<file path="config.mk">
export PLATFORM = ihp-sg13g2
export DESIGN_NAME = mem_bus_sequencer
export DESIGN_NICKNAME = d
export VERILOG_FILES = /design/src/rtl/mem_bus_sequencer.sv
export SDC_FILE = /design/constraint.sdc
export NUM_CORES = 1
export LEC_CHECK = 0
export BUFFER_PORTS_ARGS = -buffer_cell sg13g2_buf_2
export CAP_MARGIN = 20
export CORE_MARGIN = 22
export CORE_UTILIZATION = 45
export CTS_CLUSTER_DIAMETER = 40
export DETAILED_ROUTE_END_ITERATION = 16
export PLACE_DENSITY = 0.68
export SLEW_MARGIN = 20
export SYNTH_ARGS = -nofsm -noshare
export SYNTH_HDL_FRONTEND = slang
export SYNTH_HIERARCHICAL = 1
export SYNTH_SLANG_ARGS = --single-unit
</file>
<file path="constraint.sdc">
create_clock -name i_clk -period 1.2 [get_ports i_clk]
set_clock_uncertainty 0.15 [all_clocks]
set_input_delay 0.24 -clock i_clk [delete_from_list [all_inputs] [get_ports i_clk]]
set_output_delay 0.24 -clock i_clk [all_outputs]
set_load 0.01 [all_outputs]
</file>
<file path="src/rtl/mem_bus_sequencer.sv">
// Memory-bus ownership sequencer: BOOT -> RUN <-> PAUSED, with undriven turnaround gaps on owner changes.
// Optional breakpoint trigger enabled by defining MEM_BUS_SEQ_BREAKPOINT_EN.

module mem_bus_sequencer_chk (
    input logic i_clk,
    input logic i_rstn,
    input logic isBooted,
    input logic isPaused,
    input logic disableDrive,
    input logic coreStall,
    input logic jtagReady
);
    a_turnGap: assert property (@(posedge i_clk) disable iff (!i_rstn)
        ((isBooted != $past(isBooted)) || (isPaused != $past(isPaused))) |-> disableDrive);

    a_jtagVsCore: assert property (@(posedge i_clk) disable iff (!i_rstn)
        !(jtagReady && !coreStall));
endmodule

module mem_bus_sequencer #(
    parameter int TURN_CYCLES = 2,
    parameter int DRAIN_MAX   = 8
) (
    input  logic        i_clk,
    input  logic        i_rstn,
    input  logic        i_bootDone,
    input  logic        i_pauseReq,
    input  logic        i_resumeReq,
    input  logic        i_coreIdle,
    output logic        o_isBooted,
    output logic        o_isPaused,
    output logic        o_disableDrive,
    output logic        o_coreStall,
    output logic        o_jtagReady,
    output logic        o_drainErr
`ifdef MEM_BUS_SEQ_BREAKPOINT_EN
    ,
    input  logic        i_bpWr,
    input  logic [15:0] i_bpAddr,
    input  logic        i_bpClr,
    input  logic [15:0] i_coreAddr,
    input  logic        i_coreEn,
    output logic        o_bpHit
`endif
);
    typedef enum logic [2:0] {
        ST_BOOT   = 3'd0,
        ST_TURN_B = 3'd1,
        ST_RUN    = 3'd2,
        ST_DRAIN  = 3'd3,
        ST_TURN_P = 3'd4,
        ST_PAUSED = 3'd5,
        ST_TURN_R = 3'd6
    } state_t;

    localparam logic [3:0] TURN_LAST  = 4'(TURN_CYCLES - 1);
    localparam logic [7:0] DRAIN_LAST = 8'(DRAIN_MAX - 1);

    // Output vector {isBooted, isPaused, disableDrive, coreStall, jtagReady} for a given state.
    function automatic logic [4:0] stateOuts(input state_t st);
        case (st)
            ST_BOOT:   stateOuts = 5'b00010;
            ST_TURN_B: stateOuts = 5'b10110;
            ST_RUN:    stateOuts = 5'b10000;
            ST_DRAIN:  stateOuts = 5'b10010;
            ST_TURN_P: stateOuts = 5'b11110;
            ST_PAUSED: stateOuts = 5'b11011;
            ST_TURN_R: stateOuts = 5'b10110;
            default:   stateOuts = 5'b00010;
        endcase
    endfunction

    state_t     state_r;
    state_t     nextState_s;
    logic [3:0] turnCnt_r;
    logic [3:0] turnCnt_s;
    logic [7:0] drainCnt_r;
    logic [7:0] drainCnt_s;
    logic       pausePending_r;
    logic       pausePending_s;
    logic       drainErr_r;
    logic       drainErr_s;
    logic       isBooted_r;
    logic       isPaused_r;
    logic       disableDrive_r;
    logic       coreStall_r;
    logic       jtagReady_r;
    logic       pauseIn_s;

`ifdef MEM_BUS_SEQ_BREAKPOINT_EN
    logic [15:0] bpAddr_r;
    logic        bpValid_r;
    logic        bpHit_r;
    logic        bpMatch_s;

    assign bpMatch_s = (state_r == ST_RUN) && i_coreEn && bpValid_r && (i_coreAddr == bpAddr_r);
    assign pauseIn_s = i_pauseReq | bpMatch_s;

    // Breakpoint register; a write wins over a clear in the same cycle.
    always_ff @(posedge i_clk or negedge i_rstn) begin
        if (!i_rstn) begin
            bpAddr_r  <= 16'h0000;
            bpValid_r <= 1'b0;
        end else if (i_bpWr) begin
            bpAddr_r  <= i_bpAddr;
            bpValid_r <= 1'b1;
        end else if (i_bpClr) begin
            bpValid_r <= 1'b0;
        end else begin
            bpValid_r <= bpValid_r;
        end
    end

    // Sticky hit flag, cleared on the resume edge into TURN_R.
    always_ff @(posedge i_clk or negedge i_rstn) begin
        if (!i_rstn) begin
            bpHit_r <= 1'b0;
        end else if ((state_r == ST_PAUSED) && i_resumeReq) begin
            bpHit_r <= 1'b0;
        end else if (bpMatch_s) begin
            bpHit_r <= 1'b1;
        end else begin
            bpHit_r <= bpHit_r;
        end
    end

    assign o_bpHit = bpHit_r;
`else
    assign pauseIn_s = i_pauseReq;
`endif

    // Next-state, counter, pending-pause and drain-error computation.
    always_comb begin
        nextState_s    = state_r;
        turnCnt_s      = turnCnt_r;
        drainCnt_s     = drainCnt_r;
        pausePending_s = pausePending_r;
        drainErr_s     = drainErr_r;
        case (state_r)
            ST_BOOT: begin
                if (pauseIn_s) begin
                    pausePending_s = 1'b1;
                end else begin
                    pausePending_s = pausePending_r;
                end
                if (i_bootDone) begin
                    nextState_s = ST_TURN_B;
                    turnCnt_s   = 4'd0;
                end else begin
                    nextState_s = ST_BOOT;
                end
            end
            ST_TURN_B: begin
                if (pauseIn_s) begin
                    pausePending_s = 1'b1;
                end else begin
                    pausePending_s = pausePending_r;
                end
                if (turnCnt_r != TURN_LAST) begin
                    turnCnt_s = turnCnt_r + 4'd1;
                end else if (pausePending_r) begin
                    nextState_s    = ST_DRAIN;
                    drainCnt_s     = 8'd0;
                    pausePending_s = 1'b0;
                end else begin
                    nextState_s = ST_RUN;
                end
            end
            ST_RUN: begin
                if (pauseIn_s || pausePending_r) begin
                    nextState_s    = ST_DRAIN;
                    drainCnt_s     = 8'd0;
                    pausePending_s = 1'b0;
                end else begin
                    nextState_s = ST_RUN;
                end
            end
            ST_DRAIN: begin
                if (i_coreIdle) begin
                    nextState_s = ST_TURN_P;
                    turnCnt_s   = 4'd0;
                end else if (drainCnt_r == DRAIN_LAST) begin
                    nextState_s = ST_TURN_P;
                    turnCnt_s   = 4'd0;
                    drainErr_s  = 1'b1;
                end else begin
                    drainCnt_s = drainCnt_r + 8'd1;
                end
            end
            ST_TURN_P: begin
                if (turnCnt_r == TURN_LAST) begin
                    nextState_s = ST_PAUSED;
                end else begin
                    turnCnt_s = turnCnt_r + 4'd1;
                end
            end
            ST_PAUSED: begin
                if (i_resumeReq) begin
                    nextState_s = ST_TURN_R;
                    turnCnt_s   = 4'd0;
                    drainErr_s  = 1'b0;
                end else begin
                    nextState_s = ST_PAUSED;
                end
            end
            ST_TURN_R: begin
                if (pauseIn_s) begin
                    pausePending_s = 1'b1;
                end else begin
                    pausePending_s = pausePending_r;
                end
                if (turnCnt_r == TURN_LAST) begin
                    nextState_s = ST_RUN;
                end else begin
                    turnCnt_s = turnCnt_r + 4'd1;
                end
            end
            default: begin
                nextState_s = ST_BOOT;
            end
        endcase
    end

    // State register; outputs are registered from the state being entered.
    always_ff @(posedge i_clk or negedge i_rstn) begin
        if (!i_rstn) begin
            state_r        <= ST_BOOT;
            turnCnt_r      <= 4'd0;
            drainCnt_r     <= 8'd0;
            pausePending_r <= 1'b0;
            drainErr_r     <= 1'b0;
            isBooted_r     <= 1'b0;
            isPaused_r     <= 1'b0;
            disableDrive_r <= 1'b0;
            coreStall_r    <= 1'b1;
            jtagReady_r    <= 1'b0;
        end else begin
            state_r        <= nextState_s;
            turnCnt_r      <= turnCnt_s;
            drainCnt_r     <= drainCnt_s;
            pausePending_r <= pausePending_s;
            drainErr_r     <= drainErr_s;
            {isBooted_r, isPaused_r, disableDrive_r, coreStall_r, jtagReady_r} <= stateOuts(nextState_s);
        end
    end

    assign o_isBooted     = isBooted_r;
    assign o_isPaused     = isPaused_r;
    assign o_disableDrive = disableDrive_r;
    assign o_coreStall    = coreStall_r;
    assign o_jtagReady    = jtagReady_r;
    assign o_drainErr     = drainErr_r;

    mem_bus_sequencer_chk u_chk (
        .i_clk        (i_clk),
        .i_rstn       (i_rstn),
        .isBooted     (isBooted_r),
        .isPaused     (isPaused_r),
        .disableDrive (disableDrive_r),
        .coreStall    (coreStall_r),
        .jtagReady    (jtagReady_r)
    );
endmodule
</file>
==> impl_metrics.json, run 1 <==
{
  "die_x_um": 113,
  "top_regs": "drainCnt_r x8, turnCnt_r x4, state_r x3",
  "insertion_delay_ps": 200,
  "p_sw_w": 0.000874,
  "numCtsBuffers": 5,
  "syn_avg_cell_area_um2": 17.5,
  "min_period_over_period_pct": 116,
  "finalInstanceArea_um2": 2730,
  "placedInstanceArea_um2": 2520,
  "antenna_found_initial": 0,
  "intPower_w": 0.00207,
  "p_comb_share_pct": 44.0,
  "nets": 201,
  "dr_wl_metal3_um": 1540,
  "first_global_vias": 1080,
  "core-area_um2": 4670,
  "rsz0062_at_grt": "true",
  "cts-root-buf": "buf_2",
  "syn_nets": 128,
  "cts_tree": "done",
  "synth_cell_type_count": 28,
  "relSlewSlack_pct": 93.2,
  "grt_pass1_wl_um": 6370,
  "drt_iter0_drc": 80,
  "hold_depth": 3,
  "p_leak_nw": 133,
  "hpwl_um": 2880,
  "rows": 18,
  "syn_area_um2": 2140,
  "yosys_warnings": 3,
  "vias": 1065,
  "synth_area_leader_cell": "dfrbpq_1",
  "critPathKind": "register to register",
  "diodes": 0,
  "cp.arrival_ps": 1310,
  "end_kind": "register",
  "first_pass_iters": 4,
  "grtUsageTotal_pct": 4.59,
  "wl_um": 3900,
  "finalSetupViolations": 20,
  "port_buffers": 11,
  "reg2reg_depth": 9,
  "path_clk_slew_ps": 60,
  "hp-class": "input pin to register",
  "overflow": 0,
  "well_tap_count": 0,
  "cp-start-kind": "register",
  "synth_common_cells": "22 x dfrbpq_1, 13 x nor2_1, 12 x o21ai_1, 8 x nand2b_1, 7 x nand2_1",
  "top_register": "drainCnt_r",
  "period_minus_slack_ps": 1390,
  "synth_seq_cells": 22,
  "wl_per_cell_um": 20.0,
  "hold_violations": 0,
  "power_density_nw_per_um2": 1080,
  "drtAntennaViolNets": 0,
  "drc_errors": 0,
  "fp.dieH_um": 113,
  "finalMaxSlewViolations": 0,
  "violations": "setup timing",
  "pre_cts_slack_ps": -163,
  "fmax_mhz": 718,
  "seq_area_frac_synth_pct": 50.4,
  "tightest_slew_ps": 170,
  "swShare_pct": 29.7,
  "fin_ws_ps": -193,
  "synthToLayoutAreaGrowth_pct": 27.8,
  "layout-drive-gt1-share_pct": 26.7,
  "crit_required_ps": 1120,
  "ys.flop_type": "dfrbpq_1",
  "synth_area_leaders": "dfrbpq_1 50%, o21ai_1 5.1%, buf_8 4.4%",
  "num_io_pins": 12,
  "status": "complete, but fails checks",
  "synth.most_common_cell": "dfrbpq_1",
  "synth_top_cell_area_share_pct": 50.4,
  "initial_core_util_pct": 45.8,
  "drv_fanout": 0,
  "numClockSinks": 22,
  "ir_drop_mv": 6.55,
  "dr_wl_metal4_um": 99,
  "drv_cap": 0,
  "pwr-share-seq_pct": 47.8,
  "metal2_length_um": 2260,
  "htree_num_levels": 2,
  "grt_start_max_net_pins": 9,
  "cts_buffer_depth": 2,
  "rrSetupSlack_ps": -190,
  "place.gp.congestion": 0.470,
  "p_clk_share_pct": 8.2,
  "routed_via_density": 5.46,
  "worstPathMaxFanout": 5,
  "synthCells": 122,
  "finalHoldWorstSlack_ps": 85.5,
  "die_area_um2": 12800,
  "largest_register_ffs": 8
}
## cells in the final DEF (no fill, tap or decap)
cell / Yosys / routed
nand4_1: 3 / 3
nor4_2: 2 / 3
nor3_1: 4 / 1
dfrbpq_2: 0 / 4
and3_1: 1 / 1
o21ai_1: 12 / 12
or2_1: 2 / 2
nand3_1: 5 / 5
buf_1: 0 / 44
buf_8: 4 / 1
inv_1: 4 / 6
or4_1: 2 / 2
nor2_2: 1 / 3
a21oi_2: 2 / 2
mux2_1: 2 / 2
buf_4: 0 / 1
or3_1: 1 / 1
and2_1: 3 / 3
a21oi_1: 5 / 5
nand3b_1: 2 / 2
buf_2: 0 / 29
nand2b_1: 8 / 8
xor2_1: 5 / 5
nand2_1: 7 / 5
nor3_2: 1 / 4
nor2b_1: 5 / 4
nor2_1: 13 / 11
dfrbpq_1: 22 / 18
xnor2_1: 3 / 3
nor2b_2: 1 / 2
or2_2: 1 / 1
nand2_2: 0 / 2
## critical path, cell delays in order (launching register included)
cell and delay (ps):
dfrbpq_2 210, buf_1 90, buf_8 90, nand3_1 40, nand2b_1 80, nor4_2 170, buf_1 120, or2_2 100
nand3_1 100, o21ai_1 110
## timing repair
item / CTS / global route
hold buffers: 0 / 0
endpoints found under the setup margin: 20 / 22
pin swaps: 14 / 14
resized for setup: 15 / 6
setup buffers: 9 / 6
## kinds of logic (layout without fill, tap and decap cells)
kind of cell           count (synthesis)  in the layout  synth area share [%]
AND/OR/NAND/NOR                       63             63                  28.4
flip-flops                            22             22                  50.4
AO/OA/AOI/OAI                         19             19                  8.57
XOR/XNOR                               8              8                  5.43
buffers and inverters                  8             81                  5.43
multiplexers                           2              2                  1.70
## worst paths after layout
check                                    start              to
worst min-delay path                i_pauseReq  pausePending_r
worst max-delay path                state_r[0]    turnCnt_r[2]
worst max register to register      state_r[0]    turnCnt_r[2]
max in group asynchronous               i_rstn      o_isPaused
worst min register to register  pausePending_r  pausePending_r
min in group asynchronous               i_rstn   drainCnt_r[4]
## metrics by stage
stage          util [%]  cells  power [W]  setup TNS (ps)
2_1_floorplan         -    122    0.00225            -382
3_3_place_gp       54.0    177    0.00256           -1150
3_5_place_dp       54.0    177    0.00259           -1890
4_1_cts            57.8    192    0.00290           -1880
5_1_grt            58.5    195    0.00313           -4130
6_report           58.5    195    0.00295           -2520
## final cells by class
class	count	area, um2
Clock buffer	5	45.4
Clock inverter	2	10.9
Fill cell	264	1940
Inverter	4	21.8
Multi-Input combinational cell	92	994
Sequential cell	22	1090
Timing Repair Buffer	70	575
## power groups by stage
stage          Sequential (W)  Clock (W)  Combinational [W]
2_1_floorplan         0.00144          0           0.000813
3_3_place_gp          0.00141          0            0.00115
3_5_place_dp          0.00141          0            0.00117
4_1_cts               0.00140   0.000248            0.00125
5_1_grt               0.00142   0.000276            0.00143
6_report              0.00141   0.000241            0.00130
## routing by layer
layer   global-route usage [%]  part of all wire (%)  vias to the layer above
Metal5                       0                     0                        -
Metal4                       0                   2.5                        0
Metal3                    6.75                    40                       24
Metal2                    12.4                    58                      464
Metal1                       -                     -                      577
Note: power is estimated with default switching activity, not from simulation.
==> inputs of run 2 (changes only) <==
- CORE_UTILIZATION: 45 -> 52
- PLACE_DENSITY: 0.68 -> 0.77
==> run 2 against run 1 <==
Effect of this change:
- the flow still finishes with violations (setup timing)
- design area up 0.80%
- total power is 2.9% higher
- maximum frequency is 3.0% higher
- flip-flop and latch count is the same
- clock-buffer cell count did not move
- first-iteration DRC count increased by 30%
- via count grew 7.7%
==> impl_metrics.json, run 2 (synthesis results as in run 1) <==
{
  "top_regs": "drainCnt_r x8, turnCnt_r x4, state_r x3",
  "violations": "setup timing",
  "end_kind": "register",
  "cts-root-buf": "buf_2",
  "die_x_um": 108,
  "synthToLayoutAreaGrowth_pct": 28.9,
  "numCtsBuffers": 5,
  "hold_depth": 3,
  "layout_common_cells": "45 x buf_1, 30 x buf_2, 18 x dfrbpq_1",
  "finalHoldWorstSlack_ps": 82.7,
  "status": "complete, but fails checks",
  "hpwl_um": 3120,
  "hp-class": "input pin to register",
  "period_minus_slack_ps": 1350,
  "timing.rr.end": "turnCnt_r[2]",
  "wl_um": 4310,
  "first_pass_iters": 4,
  "well_tap_count": 0,
  "initial_core_util_pct": 55.4,
  "nets": 202,
  "worstPathMaxFanout": 4,
  "rr_startpoint": "state_r[2]",
  "swShare_pct": 30.8,
  "fp.dieH_um": 108,
  "num_io_pins": 12,
  "pwr-share-seq_pct": 46.3,
  "place.gp.congestion": 0.485,
  "drv_cap": 0,
  "grt_busiest_layer": "Metal2",
  "power_density_nw_per_um2": 1100,
  "rows": 16,
  "top_register": "drainCnt_r",
  "finalMaxSlewViolations": 0,
  "die_area_um2": 11700,
  "metal2_usage_pct": 14.9,
  "use_metal3_pct": 7.37,
  "endpoint": "turnCnt_r[2]",
  "drc_errors": 0,
  "routed_via_density": 5.85,
  "drv_fanout": 0,
  "path_clk_slew_ps": 80,
  "cp-start-kind": "register",
  "numClockSinks": 22,
  "grtUsageTotal_pct": 5.36,
  "port_buffers": 11,
  "insertion_delay_ps": 200,
  "grt_start_max_net_pins": 9,
  "min_from": "i_pauseReq",
  "p_leak_nw": 84.4,
  "overflow": 0,
  "p_sw_w": 0.000933,
  "p_clk_share_pct": 8.1,
  "diodes": 0,
  "wl_per_cell_um": 22.0,
  "rsz0062_at_grt": "true",
  "p_total_w": 0.00303,
  "antenna_found_initial": 0,
  "largest_register_ffs": 8,
  "p_comb_share_pct": 45.6,
  "drt_iter0_drc": 104,
  "min_period_over_period_pct": 113,
  "critPathKind": "register to register",
  "cts_buffer_depth": 2,
  "layout-drive-gt1-share_pct": 29.1,
  "vias": 1147,
  "crit_required_ps": 1120,
  "first_global_vias": 1136,
  "finalSetupViolations": 19,
  "relSlewSlack_pct": 90.4,
  "rrSetupSlack_ps": -150,
  "fmax_mhz": 739,
  "cp.arrival_ps": 1280,
  "intPower_w": 0.00210,
  "fin_ws_ps": -153,
  "drtAntennaViolNets": 0,
  "core-area_um2": 3860,
  "tightest_slew_ps": 240,
  "final_common_cell": "buf_1",
  "cts_tree": "done",
  "htree_num_levels": 2,
  "reg2reg_depth": 8,
  "ir_drop_mv": 10.8,
  "grt_pass1_wl_um": 7040,
  "hold_violations": 0,
  "grt_use_metal4_pct": 0.241,
  "crit_start": "state_r[2]"
}
-- run 2: cell types whose count changed in the layout (fill, tap and decap cells not counted), sizes merged --
cell / before / now
buf: 75 / 76
-- run 2: worst min path at each step --
stage,endpoint,slack [ps]
finish,pausePending_r,80
global route,drainCnt_r[1],60
CTS,drainCnt_r[1],80
detailed placement,pausePending_r,160
global placement,o_drainErr,140
floorplan,pausePending_r,130
-- run 2: worst max-delay path, stage by stage, from the launching register on --
cell and delay [ps]:
dfrbpq_2 210, buf_2 90, nor3_1 50, nand2b_1 100, nor4_2 150, buf_2 130
or2_2 90, nand3_1 120, o21ai_1 140
-- run 2: per-layer routing --
layer | vias to the layer above | wire length, um
Metal1 | 580 | -
Metal3 | 60 | 1730
Metal4 | 0 | 326
Metal2 | 507 | 2250
Metal5 | - | 0
-- run 2: power groups by stage --
stage	combinational, W	sequential (W)	clock, W
after floorplan	0.000813	0.00144	0
after global placement	0.00113	0.00141	0
after detailed placement	0.00118	0.00142	0
after CTS	0.00127	0.00140	0.000251
after global routing	0.00153	0.00142	0.000283
final	0.00138	0.00140	0.000246
-- run 2: metrics by stage --
stage / cell area, um2 / setup TNS [ps] / std cells / util (%) / setup WS, ps
CTS: 2700 / -1510 / 195 / 70.0 / -146
global route: 2750 / -3880 / 196 / 71.3 / -252
floorplan: 2150 / -382 / 122 / - / -80.4
finish: 2750 / -2120 / 196 / 71.3 / -153
global placement: 2530 / -1260 / 179 / 65.5 / -153
detailed placement: 2530 / -1870 / 179 / 65.5 / -190
-- run 2: area by class of cell --
type | instances | area (um2)
Timing Repair Buffer | 71 | 577
Inverter | 4 | 23.6
Sequential cell | 22 | 1090
Multi-Input combinational cell | 92 | 1010
Clock inverter | 2 | 10.9
Fill cell | 187 | 1110
Clock buffer | 5 | 45.4
-- run 2: timing repair --
action / 4_1_cts / 5_1_grt
pin swaps: 17 / 5
hold buffers: 0 / 0
endpoints found under the setup margin: 19 / 22
resized for setup: 13 / 13
setup buffers: 9 / 2
==> inputs of run 3 (changes only) <==
- GPL_TIMING_DRIVEN: not set -> 0
==> run 3 against run 2 <==
Effect of this change:
- the flow still finishes with violations (setup timing)
- sequential power rose by 3%
- non-clock buffer count shrank 23
- worst hold slack gained 1.7 ps
- core utilization is 1.7 points lower
- maximum frequency down 0.92%
- global-route usage is 0.59 points lower
- total power fell by 0.37%
- first-iteration DRC count rose by 19%
- largest cell class unchanged
- largest power group unchanged
==> impl_metrics.json, run 3 (synthesis results as in run 1) <==
{
  "status": "complete, but fails checks",
  "top_register": "drainCnt_r",
  "end_kind": "register",
  "place.gp.congestion": 0.485,
  "nFillCells": 163,
  "cts-root-buf": "buf_2",
  "drv_fanout": 0,
  "violations": "setup timing",
  "nets": 179,
  "hp-class": "input pin to register",
  "routed_via_density": 6.07,
  "critPathKind": "register to register",
  "rsz0062_at_grt": "true",
  "drv_cap": 0,
  "finalMaxSlewViolations": 0,
  "cts_buffer_depth": 2,
  "port_buffers": 11,
  "min_period_over_period_pct": 114,
  "cp-start-kind": "register",
  "setup_tns_ps": -1430,
  "numCtsBuffers": 5,
  "top_regs": "drainCnt_r x8, turnCnt_r x4, state_r x3",
  "hold-path-endpoint": "pausePending_r",
  "fp.dieH_um": 108,
  "reg2reg_depth": 9,
  "die_area_um2": 11700,
  "p_leak_nw": 95.4,
  "pre_cts_slack_ps": -378,
  "layout-drive-gt1-share_pct": 34.5,
  "grt_start_max_net_pins": 9,
  "grt_pass1_wl_um": 6270,
  "timing.rr.end": "turnCnt_r[3]",
  "hpwl_um": 2530,
  "num_io_pins": 12,
  "finalInstanceArea_um2": 2690,
  "numClockSinks": 22,
  "initial_core_util_pct": 55.4,
  "core-area_um2": 3860,
  "diodes": 0,
  "hold_violations": 0,
  "path_clk_slew_ps": 70,
  "finalSetupViolations": 17,
  "rrSetupSlack_ps": -170,
  "fmax_mhz": 732,
  "tightest_slew_ps": 231,
  "fin_ws_ps": -165,
  "min_from": "i_pauseReq",
  "ir_drop_mv": 10.6,
  "overflow": 0,
  "antenna_found_initial": 0,
  "first_global_vias": 1060,
  "placedInstanceArea_um2": 2310,
  "die_x_um": 108,
  "crit_required_ps": 1120,
  "well_tap_count": 0,
  "insertion_delay_ps": 200,
  "drtAntennaViolNets": 0,
  "wl_um": 3980,
  "hold_depth": 3,
  "layout_common_cells": "23 x buf_2, 23 x buf_1, 12 x o21ai_1, 12 x dfrbpq_1",
  "wl_per_cell_um": 22.9,
  "vias": 1056,
  "grtUsageTotal_pct": 4.77,
  "drc_errors": 0,
  "htree_num_levels": 2,
  "cp.arrival_ps": 1290,
  "rr_startpoint": "state_r[2]",
  "worstPathMaxFanout": 4,
  "synthToLayoutAreaGrowth_pct": 25.7,
  "relSlewSlack_pct": 90.8,
  "power_density_nw_per_um2": 1120,
  "first_pass_iters": 6,
  "largest_register_ffs": 8,
  "drt_iter0_drc": 124,
  "period_minus_slack_ps": 1370,
  "rows": 16,
  "cts_tree": "done"
}
==> run 3: power by group <==
group	internal, W	switching (W)
Combinational	0.000692	0.000635
Clock	0.0000976	0.000157
Sequential	0.00134	0.000103
==> run 3: worst max path at each step <==
stage / from / depth (start not counted) / endpoint
6_report: state_r[2] / 9 / turnCnt_r[3]
5_1_grt: state_r[2] / 8 / turnCnt_r[3]
4_1_cts: drainCnt_r[5] / 8 / turnCnt_r[3]
3_5_place_dp: state_r[0] / 8 / turnCnt_r[3]
3_3_place_gp: state_r[2] / 7 / turnCnt_r[3]
2_1_floorplan: state_r[0] / 8 / turnCnt_r[2]
==> run 3: routing by layer <==
| metal | routed length [um] | part of all wire [%] | global-route usage, % | vias up |
|---|---|---|---|---|
| Metal3 | 1690 | 42 | 7.10 | 33 |
| Metal4 | 185 | 4.6 | 0 | 0 |
| Metal5 | 0 | 0 | 0 | - |
| Metal1 | - | - | - | 536 |
| Metal2 | 2110 | 53 | 12.7 | 487 |
==> run 3: final cells by class <==
cell class | count | area [um2] | area share, %
Sequential cell | 22 | 1100 | 40.8
Multi-Input combinational cell | 92 | 1000 | 37.2
Timing Repair Buffer | 47 | 483 | 18.0
Clock buffer | 6 | 52.6 | 1.96
Buffer | 1 | 23.6 | 0.878
Inverter | 4 | 21.8 | 0.810
Clock inverter | 2 | 10.9 | 0.405
==> run 3: through the flow <==
step                      std cells  total power [W]  hold slack (ps)  util [%]
after floorplan                 122          0.00225              128         -
after detailed placement        141          0.00251              145      59.8
after global routing            174          0.00319             73.0      69.6
final                           174          0.00302             84.4      69.6
after CTS                       169          0.00298             72.8      67.5
after global placement          133          0.00244              142      58.3
==> run 3: critical path, cell delays in order, from the launching register on <==
cell and delay (ps):
dfrbpq_2 220, buf_8 90, buf_16 70, nand3_1 40
nand2b_1 70, nor4_2 220, xnor2_1 150, buf_2 120
o21ai_1 60, o21ai_1 50
==> run 3: what timing repair did <==
| item | 4_1_cts | 5_1_grt |
|---|---|---|
| resized for setup | 26 | 13 |
| endpoints found under the setup margin | 20 | 20 |
| pin swaps | 21 | 13 |
| setup buffers | 22 | 6 |
| hold buffers | 0 | 0 |
